File: src/rtl/vdp_pkg.sv
// Shared types and constants for the VDP control/data port front end.
package vdp_pkg;

   typedef enum logic [1:0] {
      VRAM  = 2'd0,
      CRAM  = 2'd1,
      VSRAM = 2'd2
   } vdp_target_e;

   // Low four code bits that select a write target.
   localparam logic [3:0] CODE_VRAM_WR  = 4'b0001;
   localparam logic [3:0] CODE_CRAM_WR  = 4'b0011;
   localparam logic [3:0] CODE_VSRAM_WR = 4'b0101;

   localparam logic [1:0] CTRL_REG_WR   = 2'b10;
   localparam logic [4:0] AUTOINC_REG   = 5'd15;
   localparam logic [7:0] AUTOINC_RESET = 8'd2;
   localparam int         FIFO_DEPTH    = 4;

   typedef struct packed {
      logic [15:0] addr;
      logic [15:0] data;
      vdp_target_e target;
   } vdp_wentry_t;

endpackage

File: src/rtl/vdp_wfifo.sv
// Write FIFO: head entry is visible on dout the cycle after it is pushed.
module vdp_wfifo #(
   parameter int  DEPTH   = 4,
   parameter type entry_t = logic [33:0]
) (
   input  logic   clk,
   input  logic   rst,
   input  logic   push,
   input  entry_t din,
   input  logic   pop,
   output entry_t dout,
   output logic   full,
   output logic   empty
);

   localparam int PTR_W = (DEPTH > 1) ? $clog2(DEPTH) : 1;
   localparam int CNT_W = $clog2(DEPTH + 1);

   entry_t           mem [DEPTH];
   logic [PTR_W-1:0] wr_ptr;
   logic [PTR_W-1:0] rd_ptr;
   logic [CNT_W-1:0] count;
   logic             do_push;
   logic             do_pop;

   function automatic logic [PTR_W-1:0] ptr_next(input logic [PTR_W-1:0] p);
      return (p == PTR_W'(DEPTH - 1)) ? '0 : p + PTR_W'(1);
   endfunction

   assign empty   = (count == '0);
   assign full    = (count == CNT_W'(DEPTH));
   assign do_pop  = pop && !empty;
   // A full FIFO still takes a push when the head leaves in the same cycle.
   assign do_push = push && (!full || do_pop);
   assign dout    = empty ? '0 : mem[rd_ptr];

   always_ff @(posedge clk or posedge rst) begin
      if (rst) begin
         wr_ptr <= '0;
         rd_ptr <= '0;
         count  <= '0;
      end else begin
         if (do_push) wr_ptr <= ptr_next(wr_ptr);
         if (do_pop)  rd_ptr <= ptr_next(rd_ptr);
         if (do_push && !do_pop)
            count <= count + CNT_W'(1);
         else if (!do_push && do_pop)
            count <= count - CNT_W'(1);
      end
   end

   always_ff @(posedge clk) begin
      if (do_push) mem[wr_ptr] <= din;
   end

endmodule

File: src/rtl/vdp_port_ctrl.sv
// VDP control/data port decoder feeding a write FIFO toward VRAM/CRAM/VSRAM.
// Define VDP_AUTOINC_EN to take the address increment from register 15.
module vdp_port_ctrl (
   input  logic        clk,
   input  logic        rst,
   input  logic        ctrl_wr,
   input  logic [15:0] ctrl_in,
   input  logic        data_wr,
   input  logic [15:0] data_in,
   input  logic        vram_ready,
   output logic        vram_wr,
   output logic [15:0] vram_addr,
   output logic [15:0] vram_wdata,
   output logic [1:0]  vram_target,
   output logic        reg_wr,
   output logic [4:0]  reg_idx,
   output logic [7:0]  reg_data,
   output logic        fifo_full,
   output logic        fifo_empty,
   output logic        cmd_pending,
   output logic        err
);
   import vdp_pkg::*;

   typedef enum logic {IDLE, HALF} state_e;

   state_e      state_q, state_d;
   // Code bits 5:4 never influence the write path, so only 3:0 are kept.
   logic [3:0]  code_q, code_d;
   logic [15:0] addr_q, addr_d;
   logic [7:0]  inc;
   logic        reg_hit;
   logic        push;
   logic        pop;
   logic        drop;
   logic        tgt_ok;
   vdp_target_e tgt;
   vdp_wentry_t push_entry;
   vdp_wentry_t head;

`ifdef VDP_AUTOINC_EN
   logic [7:0] inc_q;

   always_ff @(posedge clk or posedge rst) begin
      if (rst)
         inc_q <= AUTOINC_RESET;
      else if (reg_hit && ctrl_in[12:8] == AUTOINC_REG)
         inc_q <= ctrl_in[7:0];
   end

   assign inc = inc_q;
`else
   assign inc = AUTOINC_RESET;
`endif

   always_comb begin
      tgt    = VRAM;
      tgt_ok = 1'b1;
      case (code_q)
         CODE_VRAM_WR:  tgt = VRAM;
         CODE_CRAM_WR:  tgt = CRAM;
         CODE_VSRAM_WR: tgt = VSRAM;
         default:       tgt_ok = 1'b0;
      endcase
   end

   assign pop = vram_wr && vram_ready;

   always_comb begin
      state_d = state_q;
      code_d  = code_q;
      addr_d  = addr_q;
      reg_hit = 1'b0;
      push    = 1'b0;
      drop    = 1'b0;
      if (ctrl_wr) begin
         if (state_q == IDLE) begin
            if (ctrl_in[15:14] == CTRL_REG_WR) begin
               reg_hit = 1'b1;
            end else begin
               code_d[1:0]  = ctrl_in[15:14];
               addr_d[13:0] = ctrl_in[13:0];
               state_d      = HALF;
            end
         end else begin
            code_d[3:2]   = ctrl_in[5:4];
            addr_d[15:14] = ctrl_in[1:0];
            state_d       = IDLE;
         end
         // The control port wins a collision; the data word is lost.
         drop = data_wr;
      end else if (data_wr) begin
         state_d = IDLE;
         if (tgt_ok) begin
            if (!fifo_full || pop) begin
               push   = 1'b1;
               addr_d = addr_q + {8'h00, inc};
            end else begin
               drop = 1'b1;
            end
         end
      end
   end

   always_ff @(posedge clk or posedge rst) begin
      if (rst) begin
         state_q  <= IDLE;
         code_q   <= '0;
         addr_q   <= '0;
         reg_wr   <= 1'b0;
         reg_idx  <= '0;
         reg_data <= '0;
         err      <= 1'b0;
      end else begin
         state_q <= state_d;
         code_q  <= code_d;
         addr_q  <= addr_d;
         reg_wr  <= reg_hit;
         if (reg_hit) begin
            reg_idx  <= ctrl_in[12:8];
            reg_data <= ctrl_in[7:0];
         end
         if (drop) err <= 1'b1;
      end
   end

   assign push_entry = '{addr: addr_q, data: data_in, target: tgt};

   vdp_wfifo #(
      .DEPTH   (FIFO_DEPTH),
      .entry_t (vdp_wentry_t)
   ) u_wfifo (
      .clk   (clk),
      .rst   (rst),
      .push  (push),
      .din   (push_entry),
      .pop   (pop),
      .dout  (head),
      .full  (fifo_full),
      .empty (fifo_empty)
   );

   assign vram_wr     = !fifo_empty;
   assign vram_addr   = head.addr;
   assign vram_wdata  = head.data;
   assign vram_target = head.target;
   assign cmd_pending = (state_q == HALF);

endmodule

File: config.mk
export PLATFORM = asap7
export DESIGN_NAME = vdp_port_ctrl
export DESIGN_NICKNAME = d
export VERILOG_FILES = /design/src/rtl/vdp_pkg.sv /design/src/rtl/vdp_wfifo.sv /design/src/rtl/vdp_port_ctrl.sv
export SDC_FILE = /design/constraint.sdc
export NUM_CORES = 1
export LEC_CHECK = 0
export BUFFER_PORTS_ARGS = -buffer_cell BUFx2_ASAP7_75t_R
export CELL_PAD_IN_SITES_DETAIL_PLACEMENT = 0
export CELL_PAD_IN_SITES_GLOBAL_PLACEMENT = 1
export CORE_AREA = 1 1 21.8 15.8
export CORNER = WC
export DETAILED_ROUTE_END_ITERATION = 10
export DIE_AREA = 0 0 22.8 16.8
export PLACE_DENSITY = 0.85
export SYNTH_ARGS = -nofsm -noshare
export SYNTH_HDL_FRONTEND = slang
export SYNTH_HIERARCHICAL = 1
export SYNTH_MINIMUM_KEEP_SIZE = 0
export SYNTH_SLANG_ARGS = --single-unit
File: constraint.sdc
# times in ps, capacitances in fF
create_clock -name clk -period 670 [get_ports clk]
set_clock_uncertainty 10 [all_clocks]
set_input_delay 100.5 -clock clk [delete_from_list [all_inputs] [get_ports clk]]
set_output_delay 100.5 -clock clk [all_outputs]
set_load 5 [all_outputs]
File: asap7_excerpts/config.mk
# Excerpt of asap7/config.mk
# The design's config.mk overrides what is set with ?=.
export DONT_USE_CELLS          = *x1p*_ASAP7* *xp*_ASAP7*
export DONT_USE_CELLS          += SDF* ICG*
export IO_PLACER_H             ?= M4
export IO_PLACER_V             ?= M5
export MIN_ROUTING_LAYER       ?= M2
export MIN_CLK_ROUTING_LAYER   ?= M4
export MAX_ROUTING_LAYER       ?= M7
File: asap7_excerpts/tech.lef
# Excerpt of asap7/lef/asap7_tech_1x_201209.lef
LAYER M2
  TYPE ROUTING ;
  DIRECTION HORIZONTAL ;
  WIDTH 0.018 ;
  PITCH 0.045 0.036 ;
END M2
LAYER M3
  TYPE ROUTING ;
  DIRECTION VERTICAL ;
  PITCH 0.036 ;
  WIDTH 0.018 ;
END M3
LAYER M4
  TYPE ROUTING ;
  DIRECTION HORIZONTAL ;
  PITCH 0.048 ;
  WIDTH 0.024 ;
END M4
LAYER M5
  TYPE ROUTING ;
  DIRECTION VERTICAL ;
  PITCH 0.048 ;
  WIDTH 0.024 ;
END M5
LAYER M6
  TYPE ROUTING ;
  DIRECTION HORIZONTAL ;
  PITCH 0.064 ;
  WIDTH 0.032 ;
END M6
LAYER M7
  TYPE ROUTING ;
  DIRECTION VERTICAL ;
  PITCH 0.064 ;
  WIDTH 0.032 ;
  TYPE ROUTING ;
  DIRECTION VERTICAL ;
END M7
# Excerpt of asap7/lef/asap7sc7p5t_28_R_1x_220121a.lef
SITE asap7sc7p5t
  CLASS CORE ;
  SIZE 0.054 BY 0.270 ;
END asap7sc7p5t
File: asap7_excerpts/setRC.tcl
# Excerpt of asap7/setRC.tcl
# Resistance in kohm and capacitance in fF, per um of wire. Final timing uses extracted values instead.
set_layer_rc -layer M2 -resistance 4.62311E-02 -capacitance 1.84542E-01
set_layer_rc -layer M3 -resistance 3.63251E-02 -capacitance 1.53955E-01
set_layer_rc -layer M4 -resistance 2.03083E-02 -capacitance 1.89434E-01
set_layer_rc -layer M5 -resistance 1.93005E-02 -capacitance 1.71593E-01
set_layer_rc -layer M6 -resistance 1.18619E-02 -capacitance 1.76146E-01
set_layer_rc -layer M7 -resistance 1.25311E-02 -capacitance 1.47030E-01
set_wire_rc -signal -resistance 3.23151E-02 -capacitance 1.73323E-01
set_wire_rc -clock -resistance 5.13971E-02 -capacitance 1.44549E-01
File: asap7_excerpts/cells.lib
/* Excerpt of the cell library that the flow read, with its values unchanged. It holds, for a
   selection of cell families, the type with the most total area after synthesis of the first run.
   It also covers part of the worst setup path after synthesis of the first run. Some of that path's
   arcs have their delay table, with only the index points near the path's slews and loads. Where
   several tables fit an arc's edges, the slowest sets its delay; tables that set no delay on this
   path are left out. All files have the units and conditions of the first. Everything else is left
   out. */
/* asap7/lib/NLDM/asap7sc7p5t_AO_RVT_SS_nldm_211120.lib.gz */
library (asap7sc7p5t_AO_RVT_SS_nldm_211120) {
  delay_model : table_lookup;
  capacitive_load_unit (1,ff);
  leakage_power_unit : "1pW";
  time_unit : "1ps";
  voltage_unit : "1V";
  nom_temperature : 100;
  nom_voltage : 0.63;
  operating_conditions (PVT_0P63V_100C) {
    process : 1;
    temperature : 100;
    voltage : 0.63;
  }
  lu_table_template (delay_template_7x7_x1) {
    variable_1 : input_net_transition;
    variable_2 : total_output_net_capacitance;
  }
  cell (AO21x1_ASAP7_75t_R) {
    area : 0.08748;
    leakage_power () {
      value : 1595.57;
    }
    pin (Y) {
      direction : output;
      function : "(A1 * A2) + (B)";
      max_capacitance : 46.08;
      timing () {
        related_pin : "A2";
        timing_sense : positive_unate;
        timing_type : combinational;
        cell_rise (delay_template_7x7_x1) {
          index_1 ("20, 40");
          index_2 ("0.72, 1.44, 2.88");
          values ( \
            "29.2245, 34.4322, 44.0687", \
            "34.8006, 40.0565, 49.6817" \
          );
        }
      }
    }
    pin (A1) {
      direction : input;
      capacitance : 0.514506;
      rise_capacitance : 0.514506;
      fall_capacitance : 0.50706;
    }
    pin (A2) {
      direction : input;
      capacitance : 0.528252;
      rise_capacitance : 0.528014;
      fall_capacitance : 0.528252;
    }
    pin (B) {
      direction : input;
      capacitance : 0.529141;
      rise_capacitance : 0.525341;
      fall_capacitance : 0.529141;
    }
  }
}
/* asap7/lib/NLDM/asap7sc7p5t_INVBUF_RVT_SS_nldm_220122.lib.gz */
library (asap7sc7p5t_INVBUF_RVT_SS_nldm_211120) {
  lu_table_template (delay_template_7x7_x1) {
    variable_1 : input_net_transition;
    variable_2 : total_output_net_capacitance;
  }
  cell (BUFx2_ASAP7_75t_R) {
    area : 0.0729;
    pin (Y) {
      direction : output;
      function : "A";
      max_capacitance : 92.16;
      timing () {
        related_pin : "A";
        timing_sense : positive_unate;
        timing_type : combinational;
        cell_rise (delay_template_7x7_x1) {
          index_1 ("5, 10, 20, 40, 80");
          index_2 ("2.88, 5.76");
          values ( \
            "29.7048, 39.3654", \
            "31.6256, 41.1868", \
            "35.1704, 44.8399", \
            "41.9959, 51.6744", \
            "52.3365, 62.1418" \
          );
        }
      }
    }
    pin (A) {
      direction : input;
      capacitance : 0.5065;
      rise_capacitance : 0.5065;
      fall_capacitance : 0.506375;
    }
  }
  cell (INVx1_ASAP7_75t_R) {
    area : 0.04374;
    pin (Y) {
      direction : output;
      function : "!A";
      max_capacitance : 46.08;
      timing () {
        related_pin : "A";
        timing_sense : negative_unate;
        timing_type : combinational;
        cell_rise (delay_template_7x7_x1) {
          index_1 ("20, 40");
          index_2 ("1.44, 2.88");
          values ( \
            "20.0288, 29.3156", \
            "26.8262, 36.9058" \
          );
        }
      }
    }
    pin (A) {
      direction : input;
      capacitance : 0.578766;
      rise_capacitance : 0.578766;
      fall_capacitance : 0.578112;
    }
  }
}
/* asap7/lib/NLDM/asap7sc7p5t_OA_RVT_SS_nldm_211120.lib.gz */
library (asap7sc7p5t_OA_RVT_SS_nldm_211120) {
  lu_table_template (delay_template_7x7_x1) {
    variable_1 : input_net_transition;
    variable_2 : total_output_net_capacitance;
  }
  cell (OA211x2_ASAP7_75t_R) {
    area : 0.11664;
    leakage_power () {
      value : 2244.72;
    }
    pin (Y) {
      direction : output;
      function : "(A1 * B * C) + (A2 * B * C)";
      max_capacitance : 92.16;
      timing () {
        related_pin : "B";
        timing_sense : positive_unate;
        timing_type : combinational;
        when : "(A1 * !A2 * C)";
        cell_rise (delay_template_7x7_x1) {
          index_1 ("5, 10, 20");
          index_2 ("1.44, 2.88");
          values ( \
            "38.8606, 45.3558", \
            "40.259, 46.7814", \
            "42.9015, 49.4173" \
          );
        }
      }
    }
    pin (A1) {
      direction : input;
      capacitance : 0.452518;
      rise_capacitance : 0.450054;
      fall_capacitance : 0.452518;
    }
    pin (A2) {
      direction : input;
      capacitance : 0.481403;
      rise_capacitance : 0.481403;
      fall_capacitance : 0.480953;
    }
    pin (B) {
      direction : input;
      capacitance : 0.364942;
      rise_capacitance : 0.364942;
      fall_capacitance : 0.359935;
    }
    pin (C) {
      direction : input;
      capacitance : 0.375156;
      rise_capacitance : 0.375156;
      fall_capacitance : 0.368269;
    }
  }
}
/* asap7/lib/NLDM/asap7sc7p5t_SEQ_RVT_SS_nldm_220123.lib */
library (asap7sc7p5t_SEQ_RVT_SS_nldm_220123) {
  lu_table_template (delay_template_7x7) {
    variable_1 : input_net_transition;
    variable_2 : total_output_net_capacitance;
  }
  cell (DFFASRHQNx1_ASAP7_75t_R) {
    area : 0.37908;
    pin (QN) {
      direction : output;
      function : "IQN";
      max_capacitance : 46.08;
      timing () {
        related_pin : "CLK";
        timing_sense : non_unate;
        timing_type : rising_edge;
        cell_fall (delay_template_7x7) {
          index_1 ("5, 10, 20");
          index_2 ("2.88, 5.76");
          values ( \
            "103.894, 124.444", \
            "105.75, 126.286", \
            "109.433, 129.978" \
          );
        }
      }
    }
    pin (CLK) {
      direction : input;
      capacitance : 0.433982;
      rise_capacitance : 0.433982;
      fall_capacitance : 0.433396;
    }
    pin (D) {
      direction : input;
      capacitance : 0.527811;
      rise_capacitance : 0.527811;
      fall_capacitance : 0.521693;
    }
    pin (RESETN) {
      direction : input;
      capacitance : 0.704025;
      rise_capacitance : 0.704025;
      fall_capacitance : 0.701066;
    }
    pin (SETN) {
      direction : input;
      capacitance : 1.02641;
      rise_capacitance : 1.02641;
      fall_capacitance : 1.0259;
    }
    ff (IQN,IQNN) {
      clear : "!SETN";
      clocked_on : "CLK";
      next_state : "!D";
      preset : "!RESETN";
    }
  }
  cell (DFFHQNx1_ASAP7_75t_R) {
    area : 0.2916;
    leakage_power () {
      value : 3148.24;
    }
    pin (QN) {
      direction : output;
      function : "IQN";
      max_capacitance : 46.08;
    }
    pin (CLK) {
      direction : input;
      capacitance : 0.446638;
      rise_capacitance : 0.446567;
      fall_capacitance : 0.446638;
    }
    pin (D) {
      direction : input;
      capacitance : 0.524726;
      rise_capacitance : 0.524726;
      fall_capacitance : 0.518657;
    }
    ff (IQN,IQNN) {
      clocked_on : "CLK";
      next_state : "!D";
    }
  }
}
/* asap7/lib/NLDM/asap7sc7p5t_SIMPLE_RVT_SS_nldm_211120.lib.gz */
library (asap7sc7p5t_SIMPLE_RVT_SS_nldm_211120) {
  lu_table_template (delay_template_7x7_x1) {
    variable_1 : input_net_transition;
    variable_2 : total_output_net_capacitance;
  }
  cell (AND2x2_ASAP7_75t_R) {
    area : 0.08748;
    pin (Y) {
      direction : output;
      function : "(A * B)";
      max_capacitance : 92.16;
      timing () {
        related_pin : "B";
        timing_sense : positive_unate;
        timing_type : combinational;
        cell_rise (delay_template_7x7_x1) {
          index_1 ("20, 40");
          index_2 ("1.44, 2.88, 5.76");
          values ( \
            "32.8624, 38.5289, 48.544", \
            "39.1545, 44.7979, 54.791" \
          );
        }
      }
    }
    pin (A) {
      direction : input;
      capacitance : 0.447496;
      rise_capacitance : 0.447496;
      fall_capacitance : 0.437154;
    }
    pin (B) {
      direction : input;
      capacitance : 0.490388;
      rise_capacitance : 0.489888;
      fall_capacitance : 0.490388;
    }
  }
  cell (NAND2x1_ASAP7_75t_R) {
    area : 0.08748;
    leakage_power () {
      value : 1019.9;
    }
    pin (Y) {
      direction : output;
      function : "(!A) + (!B)";
      max_capacitance : 46.08;
    }
    pin (A) {
      direction : input;
      capacitance : 0.924899;
      rise_capacitance : 0.924899;
      fall_capacitance : 0.89242;
    }
    pin (B) {
      direction : input;
      capacitance : 0.924444;
      rise_capacitance : 0.924352;
      fall_capacitance : 0.924444;
    }
  }
  cell (NOR2x1_ASAP7_75t_R) {
    area : 0.08748;
    leakage_power () {
      value : 1352.53;
    }
    pin (Y) {
      direction : output;
      function : "(!A * !B)";
      max_capacitance : 46.08;
    }
    pin (A) {
      direction : input;
      capacitance : 0.940205;
      rise_capacitance : 0.913092;
      fall_capacitance : 0.940205;
    }
    pin (B) {
      direction : input;
      capacitance : 0.955654;
      rise_capacitance : 0.955654;
      fall_capacitance : 0.953931;
    }
  }
  cell (OR2x2_ASAP7_75t_R) {
    area : 0.08748;
    pin (Y) {
      direction : output;
      function : "(A) + (B)";
      max_capacitance : 92.16;
      timing () {
        related_pin : "B";
        timing_sense : positive_unate;
        timing_type : combinational;
        cell_rise (delay_template_7x7_x1) {
          index_1 ("20, 40, 80");
          index_2 ("1.44, 2.88, 5.76");
          values ( \
            "30.8943, 36.2329, 45.9611", \
            "37.8395, 43.1584, 52.8576", \
            "48.3695, 53.9155, 63.707" \
          );
        }
      }
    }
    pin (A) {
      direction : input;
      capacitance : 0.473034;
      rise_capacitance : 0.464643;
      fall_capacitance : 0.473034;
    }
    pin (B) {
      direction : input;
      capacitance : 0.486821;
      rise_capacitance : 0.486821;
      fall_capacitance : 0.485815;
    }
  }
}
==> The excerpt's cells in the synthesized netlist of the first run <==
{ "synth_cell_usage": {"columns": ["cell_type", "n", "area_um2"], "rows": [
  ["DFFHQNx1", 136, 39.658],
  ["DFFASRHQNx1", 43, 16.300],
  ["AO21x1", 112, 9.798],
  ["OA211x2", 72, 8.398],
  ["NOR2x1", 78, 6.823],
  ["NAND2x1", 75, 6.561],
  ["INVx1", 125, 5.468],
  ["BUFx2", 45, 3.280],
  ["OR2x2", 19, 1.662],
  ["AND2x2", 8, 0.700],
  ["other types (32)", 279, 30.137],
  ["total", 992, 128.785]
]} }

==> Worst setup path after synthesis of the first run, arc by arc <==
No wires, ideal clock.
{ "synth_path_start": {"path_kind": "register to register", "launch_clock_arrival_ps": 0.0} }
{ "synth_path_arcs": {"columns": ["cell_type", "pins", "edges", "input_slew_ps", "load_cap_fF", "arc_delay_ps", "t_out_ps"], "rows": [
  ["DFFASRHQNx1", "CLK to QN", "rise to fall", 0.0, 4.41, 113.0, 113.0],
  ["NAND2x2", "A to Y", "fall to rise", 74.4, 3.30, 43.9, 156.9],
  ["OR2x2", "B to Y", "rise to rise", 49.1, 0.51, 36.8, 193.6],
  ["BUFx2", "A to Y", "rise to rise", 12.1, 5.57, 41.3, 235.0],
  ["BUFx2", "A to Y", "rise to rise", 45.0, 5.36, 51.6, 286.6],
  ["INVx1", "A to Y", "rise to fall", 43.9, 6.99, 53.3, 340.0],
  ["OA21x2", "A2 to Y", "fall to fall", 74.4, 2.04, 57.6, 397.6],
  ["OR3x1", "C to Y", "fall to fall", 22.7, 2.61, 59.6, 457.2],
  ["INVx1", "A to Y", "fall to rise", 37.2, 1.46, 26.0, 483.2],
  ["BUFx2", "A to Y", "rise to rise", 30.8, 4.79, 45.3, 528.5],
  ["AND2x2", "B to Y", "rise to rise", 39.8, 0.73, 36.3, 564.8],
  ["OA211x2", "B to Y", "rise to rise", 14.5, 0.59, 37.6, 602.4],
  ["BUFx3", "A to Y", "rise to rise", 18.0, 3.31, 31.1, 633.5],
  ["BUFx6f", "A to Y", "rise to rise", 22.2, 9.54, 35.0, 668.5],
  ["BUFx4f", "A to Y", "rise to rise", 28.8, 5.28, 36.1, 704.5],
  ["AO21x1", "A2 to Y", "rise to rise", 25.0, 0.52, 29.2, 733.7]
]} }
{ "synth_capture": {"arrival_time_ps": 733.7, "required_ps": 631.1, "slack_ps": -102.7} }

==> reports/summary.log, run 1 <==
[detailed_routing] first-pass detailed-route iteration total 4
[pwr] share of total power consumed by net switching 0.360
[floorplan] die width 22.8 µm
[timing] number of failing hold endpoints at the final stage 0
[placed_design] HPWL after detailed placement 1.67 mm
[pwr] static power due to leakage 1620 nW
[global_routing] global-route wire length before repair 4.10 mm
[placed_design] total instance count after detailed placement 1176
[detailed_routing] highest metal layer used by the detailed router M5
[pwr] switching power 0.000466 W
[placed_design] post-placement cell area 136 µm²
[detailed_routing] detailed-route vias per instance 7.14
[synthesis] mean instance size in the synthesized netlist 0.130 µm²
[pwr] share of power burned in combinational logic 0.426
[global_routing] via count of the first global-routing pass 8026
[clock_tree] clock root buffer master BUFx4_ASAP7_75t_R
[timing] setup repair after global routing missed its margin no
[global_routing] pin count of the biggest net entering global routing 89
[placed_design] DP Worst Slack 37.5 ps
[pwr] power share of the clock group 0.184
[detailed_routing] length of routed M4 wiring 174 µm
[hold_path] type of the tightest min-delay check input port to flop
[layout] most common cell after layout, fill and taps aside DFFHQNx1_ASAP7_75t_R
[timing] fin worst setup slack 39.9 ps
[detailed_routing] Starting DRT DRC Count 248
[worst_setup_path] critical path launch point type flop
[clock_tree] level count of the clock H-tree 4
[layout] share of layout cells above drive strength 1 0.344
[synthesis] Seq cells post-synth 179
[floorplan] count of pins on the block boundary 90
[layout] layout-stage area growth over the synthesis result 12.5%
[job] max-cap viol count 0
[placed_design] Port-buffer cells 89
[synthesis] Post-Syn Area 129 µm²
[layout] antenna diode instance count 0
[clock_tree] CTS tree built
[worst_setup_path] Worst setup EP type primary output
[floorplan] row cnt 54
[synthesis] sequential element share of the synthesized area 0.435
[global_routing] overall global routing resource usage 0.0818
[detailed_routing] DRC Markers 0
[detailed_routing] WL final 2.58 mm
[floorplan] floorplan die area 383 µm²
[worst_setup_path] setup slack, reg-to-reg 47 ps
[detailed_routing] detailed-routed wire length on M3 1.22 mm
[clock_tree] clock insertion delay at the later pin of the skew report 126 ps
[timing] final count of pins violating max slew 0
[layout] Final Non-Filler Cells 1230
[detailed_routing] total vias in the final route 8779
[timing] Min Clock Period, post-route 630 ps
[worst_setup_path] Worst Path Arrival 520 ps
[worst_setup_path] CP Data Required Time 560 ps
[clock_tree] clock sinks 179
[pwr] sequential group share of total power 0.389
[timing] Worst slew margin 0.235
[pwr] maximum ir drop on the vdd rail 0.00294 V
[layout] highest-count cells in the layout ignoring fill and taps 136 x DFFHQNx1_ASAP7_75t_R, 121 x INVx1_ASAP7_75t_R, 121 x BUFx2_ASAP7_75t_R, 112 x AO21x1_ASAP7_75t_R, 78 x NOR2x1_ASAP7_75t_R
[synthesis] post-synthesis cell type count 42
[synthesis] Synthesis Warnings 33
[detailed_routing] average wire per cell in the routed design 2.10 µm
[pwr] Pwr per Cell Area 8920 nW/µm²
[placed_design] GPL Wtd Cong 0.529
[global_routing] total gr overflow 0
[floorplan] Die Span Y 16.8 µm
[clock_tree] CTS clock-pin slew for the worst setup and hold paths 28 ps
[layout] Layout fillers 1509
[worst_setup_path] peak fanout along the critical path 88
[timing] number of setup violations in the final report 0
[timing] transition time at the pin with the least slew margin 245 ps
[floorplan] initial core utilization 0.426
[outcome] status complete, no violations
[timing] accumulated negative setup slack 0 ps
[pwr] cell internal power dissipation 0.000825 W
[synthesis] flip-flop cell with the highest count after synthesis DFFHQNx1_ASAP7_75t_R
[clock_tree] number of CTS-inserted buffers 17
[layout] final instance area 145 µm²
[timing] final worst-path cycle share 0.940
[synthesis] fraction of synthesis flops using an asynchronous set or reset pin 0.240
[layout] Total Nets Final 1146
[detailed_routing] ANT nets after route 0
[synthesis] gate count of the mapped netlist 992
[detailed_routing] routed length on M2 1.13 mm
[worst_setup_path] category of the critical setup timing path flop to primary output
[timing] Fmax achieved 1590 MHz
[floorplan] Core Area 302 µm²
[clock_tree] Clock Path Buffers 2
==> worst paths after layout <==
path / from / to / cells past startpoint
hold / removal: data_in[9] / u_wfifo/mem[2][11] / 2
setup reg to reg: u_wfifo/count[0] / u_wfifo/mem[3][9] / 10
max in group asynchronous: rst / addr_q[12] / 3
setup / recovery: u_wfifo/rd_ptr[0] / vram_addr[13] / 5
min in group asynchronous: rst / u_wfifo/count[0] / 3
hold reg to reg: addr_q[12] / addr_q[12] / 1
==> cell families (layout without fill, tap and decap cells) <==
kind of cell           after synthesis  in the layout  share of synthesized area
buffers and inverters              202            291                     0.0965
AND/OR/NAND/NOR                    251            251                      0.174
AO/OA/AOI/OAI                      353            353                      0.288
flip-flops                         179            179                      0.435
XOR/XNOR                             5              5                    0.00634
other                                2             43                   0.000679
==> per-stage QoR <==
step                       util  hold slack (ps)  total power, W
after floorplan               -             73.5        0.000985
after global placement    0.449             77.3         0.00106
after detailed placement  0.449             80.8         0.00106
after CTS                 0.477            0.101         0.00130
after global routing      0.479            0.166         0.00134
final                     0.479             4.77         0.00129
==> routing by layer <==
| metal | GRT usage | vias up |
|---|---|---|
| M1 | - | 3505 |
| M2 | 0.205 | 4807 |
| M3 | 0.157 | 393 |
| M4 | 0.0211 | 74 |
| M5 | 0.0172 | 0 |
| M6 | 0 | 0 |
| M7 | 0 | - |
==> flip-flops by register name, summed over array words and instances (netlist names) <==
name and flops:
u_wfifo/count 3, u_wfifo/mem 136, reg_data 8, reg_idx 5, u_wfifo/wr_ptr 2, code_q 4
err 1, reg_wr 1, u_wfifo/rd_ptr 2, addr_q 16, cmd_pending 1
==> power groups by stage <==
stage	clock network (W)	logic (W)	registers, W
2_1_floorplan	0	0.000479	0.000505
3_3_place_gp	0	0.000547	0.000512
3_5_place_dp	0	0.000550	0.000513
4_1_cts	0.000240	0.000553	0.000504
5_1_grt	0.000248	0.000580	0.000510
6_report	0.000238	0.000551	0.000503
==> Yosys cell counts (all sizes together), types with 7 or more instances <==
cell	n	area, µm²
AOI21	37	4.32
AND3	43	3.78
OR2	20	1.78
BUF	77	6.95
OAI21	7	0.816
OA211	72	8.40
DFFHQN	136	39.7
NOR2	78	6.82
OR3	15	1.33
AO21	152	13.9
INV	125	5.47
DFFASRHQN	43	16.3
OA21	61	6.23
AND2	9	0.846
NAND2	77	6.85
AO22	8	1.05
==> timing repair <==
action	4_1_cts	5_1_grt
hold buffers	13	8
hold endpoints to repair	26	22
gates resized for setup	2	1
setup buffers	0	1
endpoints found under the setup margin	34	31
==> layout make-up <==
| cell class | instances | area (µm²) | area share |
|---|---|---|---|
| Timing Repair Buffer | 134 | 10.5 | 0.0725 |
| Sequential cell | 179 | 56.0 | 0.386 |
| Multi-Input combinational cell | 609 | 60.3 | 0.416 |
| Inverter | 125 | 5.57 | 0.0384 |
| Clock buffer | 21 | 4.80 | 0.0331 |
| Tap cell | 108 | 3.15 | 0.0217 |
| Tie cell | 43 | 1.88 | 0.0130 |
| Clock inverter | 11 | 2.76 | 0.0190 |
==> worst max-delay path, cell delays in order, from the launching register on <==
cell and delay (ps):
DFFASRHQNx1_ASAP7_75t_R 95, BUFx6f_ASAP7_75t_R 99, NAND2x1_ASAP7_75t_R 28, OA211x2_ASAP7_75t_R 62, OA21x2_ASAP7_75t_R 40, BUFx2_ASAP7_75t_R 42
Power figures use the tool's default switching activity.
==> run 2: changes to the inputs <==
CORE_AREA = 1 1 25.9 18.7   (was 1 1 21.8 15.8)
DIE_AREA = 0 0 26.9 19.7   (was 0 0 22.8 16.8)
PLACE_DENSITY = 0.66   (was 0.85)
==> reports/summary.log, run 2 (synthesis results as in run 1) <==
[placed_design] GPL Wtd Cong 0.544 [+2.8%]
[layout] register ranked first by flip-flop count u_wfifo/mem
[worst_setup_path] reg-to-reg critical path endpoint u_wfifo/mem[3][16]
[worst_setup_path] worst flop-to-flop path startpoint u_wfifo/count[0]
[hold_path] type of the tightest min-delay check input port to asynchronous set/reset pin
[timing] final worst-path cycle share 0.950 [+0.0100]
[layout] share of the core filled with cells in the final layout 0.331 [-0.148]
[detailed_routing] DRC Markers 0 [unchanged]
[worst_setup_path] setup slack, reg-to-reg 33 ps [-14 ps]
[layout] Layout fillers 2029 [+34%]
[worst_setup_path] series of cell instances along the critical path NAND2x2 -> OR2x2 -> INVx5 -> OA21x2 -> OR3x1 -> INVx1 -> OA211x2 -> BUFx2 -> AND3x1 -> AO21x2
[worst_setup_path] Worst Path Arrival 718 ps [+198 ps]
[global_routing] total gr overflow 0 [unchanged]
[clock_tree] clock root buffer master BUFx8_ASAP7_75t_R
[clock_tree] CTS tree built
[placed_design] Port-buffer cells 89 [unchanged]
[timing] number of setup violations in the final report 0 [unchanged]
[detailed_routing] ANT nets after route 0 [unchanged]
[detailed_routing] average wire per cell in the routed design 2.26 µm [+7.5%]
[layout] largest registers in the final layout u_wfifo/mem (136), addr_q (16), reg_data (8)
[detailed_routing] first-pass detailed-route iteration total 3 [-1]
[placed_design] HPWL after detailed placement 1.79 mm [+6.7%]
[worst_setup_path] slowest stage delay, CP 108 ps [+9 ps]
[placed_design] total instance count after detailed placement 1198 [+1.9%]
[detailed_routing] detailed-routed wire length on M3 1.28 mm [+5.3%]
[worst_setup_path] Worst setup EP type flop
[timing] setup repair after global routing missed its margin no
[timing] transition time at the pin with the least slew margin 260 ps [+15.5 ps]
[floorplan] initial core utilization 0.295 [-0.131]
[clock_tree] clock sinks 179 [unchanged]
[layout] highest-count cells in the layout ignoring fill and taps 136 x DFFHQNx1_ASAP7_75t_R, 121 x INVx1_ASAP7_75t_R, 112 x AO21x1_ASAP7_75t_R, 101 x BUFx2_ASAP7_75t_R, 78 x NOR2x1_ASAP7_75t_R
[floorplan] row cnt 65 [+20%]
[global_routing] global-route wire length before repair 4.23 mm [+3.4%]
[detailed_routing] Starting DRT DRC Count 198 [-20%]
[worst_setup_path] critical path's slowest cell DFFASRHQNx1_ASAP7_75t_R
[timing] final count of pins violating max slew 0 [unchanged]
[global_routing] pin count of the biggest net entering global routing 86 [-3.4%]
[layout] share of layout cells above drive strength 1 0.331 [-0.0131]
[worst_setup_path] peak fanout along the critical path 24 [-73%]
[layout] Final Non-Filler Cells 1230 [unchanged]
[floorplan] floorplan die area 530 µm² [+38%]
[floorplan] Die Span Y 19.7 µm [+17%]
[pwr] Pwr per Cell Area 9210 nW/µm² [+3.3%]
[global_routing] overall global routing resource usage 0.0636 [-0.0182]
[floorplan] count of pins on the block boundary 90 [unchanged]
[pwr] maximum ir drop on the vdd rail 0.00332 V [+13%]
[job] max-cap viol count 0 [unchanged]
[worst_setup_path] Buf+Inv Stages, Crit Path 3 [+1]
[detailed_routing] detailed-route vias per instance 7.04 [-1.3%]
[timing] Min Clock Period, post-route 637 ps [+6.70 ps]
[layout] most common cell after layout, fill and taps aside DFFHQNx1_ASAP7_75t_R
[global_routing] via count of the first global-routing pass 7928 [-1.2%]
[worst_setup_path] largest delay contributor family on the critical path simple AND/OR/NAND/NOR gates
[floorplan] Core Area 436 µm² [+44%]
[layout] antenna diode instance count 0 [unchanged]
[detailed_routing] routed length on M2 1.28 mm [+13%]
[worst_setup_path] count of cells along the worst register-to-register path 10 [unchanged]
[timing] Fmax achieved 1570 MHz [-1.1%]
[detailed_routing] highest metal layer used by the detailed router M5
[layout] layout-stage area growth over the synthesis result 12.2%
[clock_tree] CTS clock-pin slew for the worst setup and hold paths 23 ps [-4 ps]
[layout] number of flip-flops in the largest register 136 [unchanged]
[timing] Worst slew margin 0.186 [-0.0485]
[detailed_routing] WL final 2.78 mm [+7.5%]
[clock_tree] number of CTS-inserted buffers 17 [unchanged]
[timing] accumulated negative setup slack 0 ps [unchanged]
[worst_setup_path] critical path launch point type flop
[outcome] status complete, no violations
[clock_tree] level count of the clock H-tree 4 [unchanged]
[layout] Total Nets Final 1124 [-1.9%]
[worst_setup_path] CP Data Required Time 751 ps [+192 ps]
[detailed_routing] length of routed M4 wiring 128 µm [-26%]
[detailed_routing] total vias in the final route 8661 [-1.3%]
[worst_setup_path] category of the critical setup timing path flop to flop
[clock_tree] Clock Path Buffers 2 [unchanged]
[timing] number of failing hold endpoints at the final stage 0 [unchanged]
[clock_tree] clock insertion delay at the later pin of the skew report 115 ps [-11 ps]
[floorplan] die width 26.9 µm [+18%]
[pwr] static power due to leakage 1610 nW [-0.52%]
[run 2: report_power, final]
| group | internal (W) | switching (W) | leakage (nW) |
|---|---|---|---|
| Combinational | 0.000263 | 0.000288 | 919 |
| Clock | 0.000161 | 0.000114 | 155 |
| Sequential | 0.000432 | 0.0000707 | 537 |
| Total | 0.000856 | 0.000473 | 1610 |
[run 2: metrics by stage]
| stage | area (µm²) | hold WS (ps) | total power, W | setup WS, ps |
|---|---|---|---|---|
| after floorplan | 132 | 73.5 | 0.000985 | 1.29 |
| after global placement | 136 | 79.3 | 0.00107 | 43.1 |
| after detailed placement | 136 | 79.1 | 0.00107 | 39.5 |
| after CTS | 144 | 5.63 | 0.00134 | 37.3 |
| after global routing | 144 | 5.20 | 0.00138 | 11.0 |
| final | 144 | 8.19 | 0.00133 | 33.2 |
[run 2: layer usage]
layer	up-vias	track usage
M7	-	0
M6	0	0
M5	0	0.0189
M4	92	0.0136
M3	319	0.120
M2	4790	0.158
M1	3460	-
[run 2: worst register-to-register path, delay by kind of cell (launching register included)]
family	cells	stage delay (ps)
compound gates	3	135
buf+inv	3	147
flops	1	108
simple gates	4	215
[run 2: timing repair]
item,CTS,global route
hold buffers,0,0
setup buffers,0,0
setup endpoints to repair,30,0
gates resized for setup,1,0
[run 2: area by class of cell]
| cell class | instances | area (µm²) | area share |
|---|---|---|---|
| Tie cell | 43 | 1.88 | 0.0130 |
| Multi-Input combinational cell | 609 | 60.3 | 0.417 |
| Sequential cell | 179 | 56.0 | 0.387 |
| Inverter | 125 | 5.57 | 0.0385 |
| Clock buffer | 21 | 6.09 | 0.0422 |
| Timing Repair Buffer | 112 | 8.59 | 0.0594 |
| Tap cell | 130 | 3.79 | 0.0262 |
| Clock inverter | 11 | 2.29 | 0.0158 |
[run 2: worst max path at each step]
| stage | slack (ps) | cells past startpoint | start | to |
|---|---|---|---|---|
| 2_1_floorplan | 1 | 15 | u_wfifo/count[0] | u_wfifo/mem[0][27] |
| 3_3_place_gp | 43 | 10 | u_wfifo/count[1] | u_wfifo/mem[3][17] |
| 3_5_place_dp | 40 | 10 | u_wfifo/count[0] | u_wfifo/mem[3][16] |
| 4_1_cts | 37 | 5 | u_wfifo/count[0] | vram_addr[0] |
| 5_1_grt | 11 | 10 | u_wfifo/count[0] | u_wfifo/mem[3][16] |
| 6_report | 33 | 10 | u_wfifo/count[0] | u_wfifo/mem[3][16] |
==> run 3: changes to the inputs <==
ABC_AREA = 1   (was unset)
CORE_AREA = 1 1 25.7 18.5   (was 1 1 25.9 18.7)
DIE_AREA = 0 0 26.7 19.5   (was 0 0 26.9 19.7)
MAX_ROUTING_LAYER = M5   (was unset)
==> reports/summary.log, run 3 <==
[pwr] Pwr per Cell Area 10600 nW/µm² [+15%]
[placed_design] total instance count after detailed placement 1159 [-3.3%]
[clock_tree] CTS clock-pin slew for the worst setup and hold paths 21 ps [-3 ps]
[synthesis] Seq cells post-synth 179 [unchanged]
[clock_tree] CTS resizes 0 [-1]
[clock_tree] clock root buffer master BUFx8_ASAP7_75t_R
[global_routing] via count of the first global-routing pass 7781 [-1.9%]
[pwr] power share of the clock group 0.176 [-0.031]
[layout] antenna diode instance count 0 [unchanged]
[floorplan] Die Span Y 19.5 µm [-1.0%]
[clock_tree] Clock Path Buffers 2 [unchanged]
[layout] most common cell after layout, fill and taps aside AO21x1_ASAP7_75t_R
[synthesis] flip-flop cell with the highest count after synthesis DFFHQNx1_ASAP7_75t_R
[detailed_routing] DRC Markers 0 [unchanged]
[worst_setup_path] Worst Path Arrival 530 ps [-188 ps]
[detailed_routing] first-pass detailed-route iteration total 4 [+1]
[floorplan] initial core utilization 0.297 [+0.00173]
[timing] number of failing hold endpoints at the final stage 0 [unchanged]
[detailed_routing] ANT nets after route 0 [unchanged]
[layout] layout-stage area growth over the synthesis result 11.3%
[pwr] share of total power consumed by net switching 0.371 [+0.0151]
[global_routing] overall global routing resource usage 0.0819 [+0.0183]
[worst_setup_path] worst flop-to-flop path startpoint u_wfifo/count[0]
[detailed_routing] total vias in the final route 8165 [-5.7%]
[global_routing] total gr overflow 0 [unchanged]
[hold_path] startpoint of the tightest hold check path data_wr
[layout] Total Nets Final 1088 [-3.2%]
[placed_design] GPL Wtd Cong 0.582 [+7.0%]
[synthesis] sequential element share of the synthesized area 0.443 [+0.00807]
[synthesis] fraction of synthesis flops using an asynchronous set or reset pin 0.240 [unchanged]
[pwr] sequential group share of total power 0.361 [-0.017]
[synthesis] gate count of the mapped netlist 936 [-5.6%]
[timing] Worst slew margin 0.239 [+0.0523]
[worst_setup_path] category of the critical setup timing path flop to primary output
[timing] number of setup violations in the final report 0 [unchanged]
[detailed_routing] average wire per cell in the routed design 2.24 µm [-0.86%]
[layout] Layout fillers 2041 [+0.59%]
[clock_tree] level count of the clock H-tree 4 [unchanged]
[placed_design] HPWL after detailed placement 1.76 mm [-1.7%]
[detailed_routing] WL final 2.67 mm [-3.9%]
[job] max-cap viol count 0 [unchanged]
[synthesis] most instantiated cells after synthesis 239 x AO21x1_ASAP7_75t_R, 183 x NOR2x1_ASAP7_75t_R, 136 x DFFHQNx1_ASAP7_75t_R
[pwr] static power due to leakage 1460 nW [-9.3%]
[synthesis] Post-Syn Area 126 µm² [-1.8%]
[synthesis] mean instance size in the synthesized netlist 0.135 µm² [+4.1%]
[timing] accumulated negative setup slack 0 ps [unchanged]
[layout] register ranked first by flip-flop count u_wfifo/mem
[timing] tightest hold margin 8.32 ps [+0.120 ps]
[clock_tree] clock sinks 179 [unchanged]
[global_routing] pin count of the biggest net entering global routing 71 [-17%]
[worst_setup_path] critical path launch point type flop
[layout] number of flip-flops in the largest register 136 [unchanged]
[floorplan] die width 26.7 µm [-0.74%]
[timing] final count of pins violating max slew 0 [unchanged]
[layout] largest registers in the final layout u_wfifo/mem (136), addr_q (16), reg_data (8)
[worst_setup_path] count of cells along the worst register-to-register path 12 [+2]
[detailed_routing] Starting DRT DRC Count 167 [-16%]
[placed_design] Port-buffer cells 89 [unchanged]
[pwr] cell internal power dissipation 0.000938 W [+9.5%]
[outcome] status complete, no violations
[clock_tree] CTS tree built
[clock_tree] clock insertion delay at the later pin of the skew report 114 ps [about the same]
[layout] Final Non-Filler Cells 1192 [-3.1%]
[timing] final worst-path cycle share 0.956 [+0.00590]
[global_routing] global-route wire length before repair 4.16 mm [-1.7%]
[synthesis] Synthesis Warnings 33 [unchanged]
[synthesis] post-synthesis cell type count 30 [-29%]
[timing] Fmax achieved 1560 MHz [-0.62%]
[clock_tree] post-CTS setup buffers 0 [unchanged]
[worst_setup_path] CP Data Required Time 560 ps [-192 ps]
[timing] transition time at the pin with the least slew margin 244 ps [-16.7 ps]
[pwr] maximum ir drop on the vdd rail 0.00251 V [-24%]
[timing] setup repair after global routing missed its margin no
[pwr] share of power burned in combinational logic 0.463 [+0.048]
[floorplan] count of pins on the block boundary 90 [unchanged]
[hold_path] type of the tightest min-delay check input port to flop
[layout] share of the core filled with cells in the final layout 0.331 [-0.000812]
[floorplan] floorplan die area 521 µm² [-1.8%]
[worst_setup_path] setup slack, reg-to-reg 40 ps [+7 ps]
[pwr] Design Power 0.00149 W [+12%]
[floorplan] row cnt 64 [-1.5%]
[worst_setup_path] Worst setup EP type primary output
[synthesis] dominant cell type by area after synthesis DFFHQNx1_ASAP7_75t_R
[synthesis] most frequently used cell type in the post-synthesis netlist AO21x1_ASAP7_75t_R
[worst_setup_path] reg-to-reg critical path endpoint u_wfifo/mem[1][26]
[floorplan] Core Area 426 µm² [-2.4%]
[timing] Min Clock Period, post-route 641 ps [+3.95 ps]
[hold_path] end point of the worst hold path err
[layout] share of layout cells above drive strength 1 0.236 [-0.0950]
[hold_path] depth of the worst hold-timing path 2
[detailed_routing] detailed-route vias per instance 6.85 [-2.7%]
[worst_setup_path] peak fanout along the critical path 37 [+54%]
[layout] highest-count cells in the layout ignoring fill and taps 239 x AO21x1_ASAP7_75t_R, 183 x NOR2x1_ASAP7_75t_R, 136 x DFFHQNx1_ASAP7_75t_R, 100 x BUFx2_ASAP7_75t_R, 60 x AO21x2_ASAP7_75t_R
[synthesis] portion of synthesized cell area occupied by the leading cell type 0.314 [+0.00572]
[synthesis] largest cells by area after synthesis DFFHQNx1_ASAP7_75t_R 31%, AO21x1_ASAP7_75t_R 17%, DFFASRHQNx1_ASAP7_75t_R 13%
[pwr] switching power 0.000553 W [+17%]
[clock_tree] number of CTS-inserted buffers 17 [unchanged]
[run 3: worst max-delay path by stage]
stage | startpoint | to | depth (start not counted)
2_1_floorplan | u_wfifo/count[0] | u_wfifo/mem[1][29] | 13
3_3_place_gp | u_wfifo/count[0] | u_wfifo/mem[1][23] | 12
3_5_place_dp | u_wfifo/count[0] | u_wfifo/mem[1][26] | 12
4_1_cts | u_wfifo/rd_ptr[0] | vram_wdata[0] | 6
5_1_grt | u_wfifo/rd_ptr[0] | vram_wdata[0] | 6
6_report | u_wfifo/rd_ptr[0] | vram_wdata[0] | 6
[run 3: timing repair]
| action | 4_1_cts | 5_1_grt |
|---|---|---|
| endpoints found under the setup margin | 0 | 0 |
| hold endpoints to repair | 7 | 0 |
| hold buffers | 1 | 0 |
[run 3: power by group through the flow]
stage,Clock (W),Combinational [W],Sequential [W]
5_1_grt,0.000274,0.000728,0.000547
3_5_place_dp,0,0.000695,0.000546
3_3_place_gp,0,0.000693,0.000547
6_report,0.000263,0.000690,0.000539
2_1_floorplan,0,0.000576,0.000537
4_1_cts,0.000266,0.000698,0.000540
[run 3: kinds of logic (layout without fill, tap and decap cells)]
| logic type | after synthesis | in the layout | synth area share |
|---|---|---|---|
| buffers and inverters | 121 | 208 | 0.0818 |
| AND/OR/NAND/NOR | 249 | 249 | 0.179 |
| AO/OA/AOI/OAI | 376 | 376 | 0.285 |
| flip-flops | 179 | 179 | 0.443 |
| XOR/XNOR | 9 | 9 | 0.0114 |
| other | 2 | 43 | 0.000692 |
[run 3: final cells by class]
class                           instances  area (µm²)  area share
Multi-Input combinational cell        634        60.1       0.427
Sequential cell                       179        56.0       0.398
Timing Repair Buffer                  113        9.00      0.0639
Clock buffer                           23        6.11      0.0434
Tap cell                              128        3.73      0.0265
Inverter                               63        2.90      0.0206
Tie cell                               43        1.88      0.0134
Clock inverter                          9        1.05     0.00746
[run 3: metal layers]
layer | up-vias | track usage | routed length (µm)
M5 | 0 | 0.0150 | 70
M2 | 4552 | 0.166 | 1330
M4 | 82 | 0.0184 | 132
M6 | 0 | - | 0
M1 | 3271 | - | -
M3 | 260 | 0.111 | 1140
M7 | - | - | 0
[run 3: metrics by stage]
| step | area [µm²] | setup slack [ps] |
|---|---|---|
| finish | 141 | 29.2 |
| global route | 141 | 2.19 |
| CTS | 141 | 19.5 |
| detailed placement | 133 | 53.4 |
| global placement | 133 | 62.9 |
| floorplan | 128 | 5.40 |
[run 3: critical path: stages (launching register included)]
cell                     delay [ps]
DFFASRHQNx1_ASAP7_75t_R         104
INVx3_ASAP7_75t_R                80
BUFx2_ASAP7_75t_R                83
AO21x1_ASAP7_75t_R               36
AO21x1_ASAP7_75t_R               28
AOI21x1_ASAP7_75t_R              19
BUFx2_ASAP7_75t_R                54
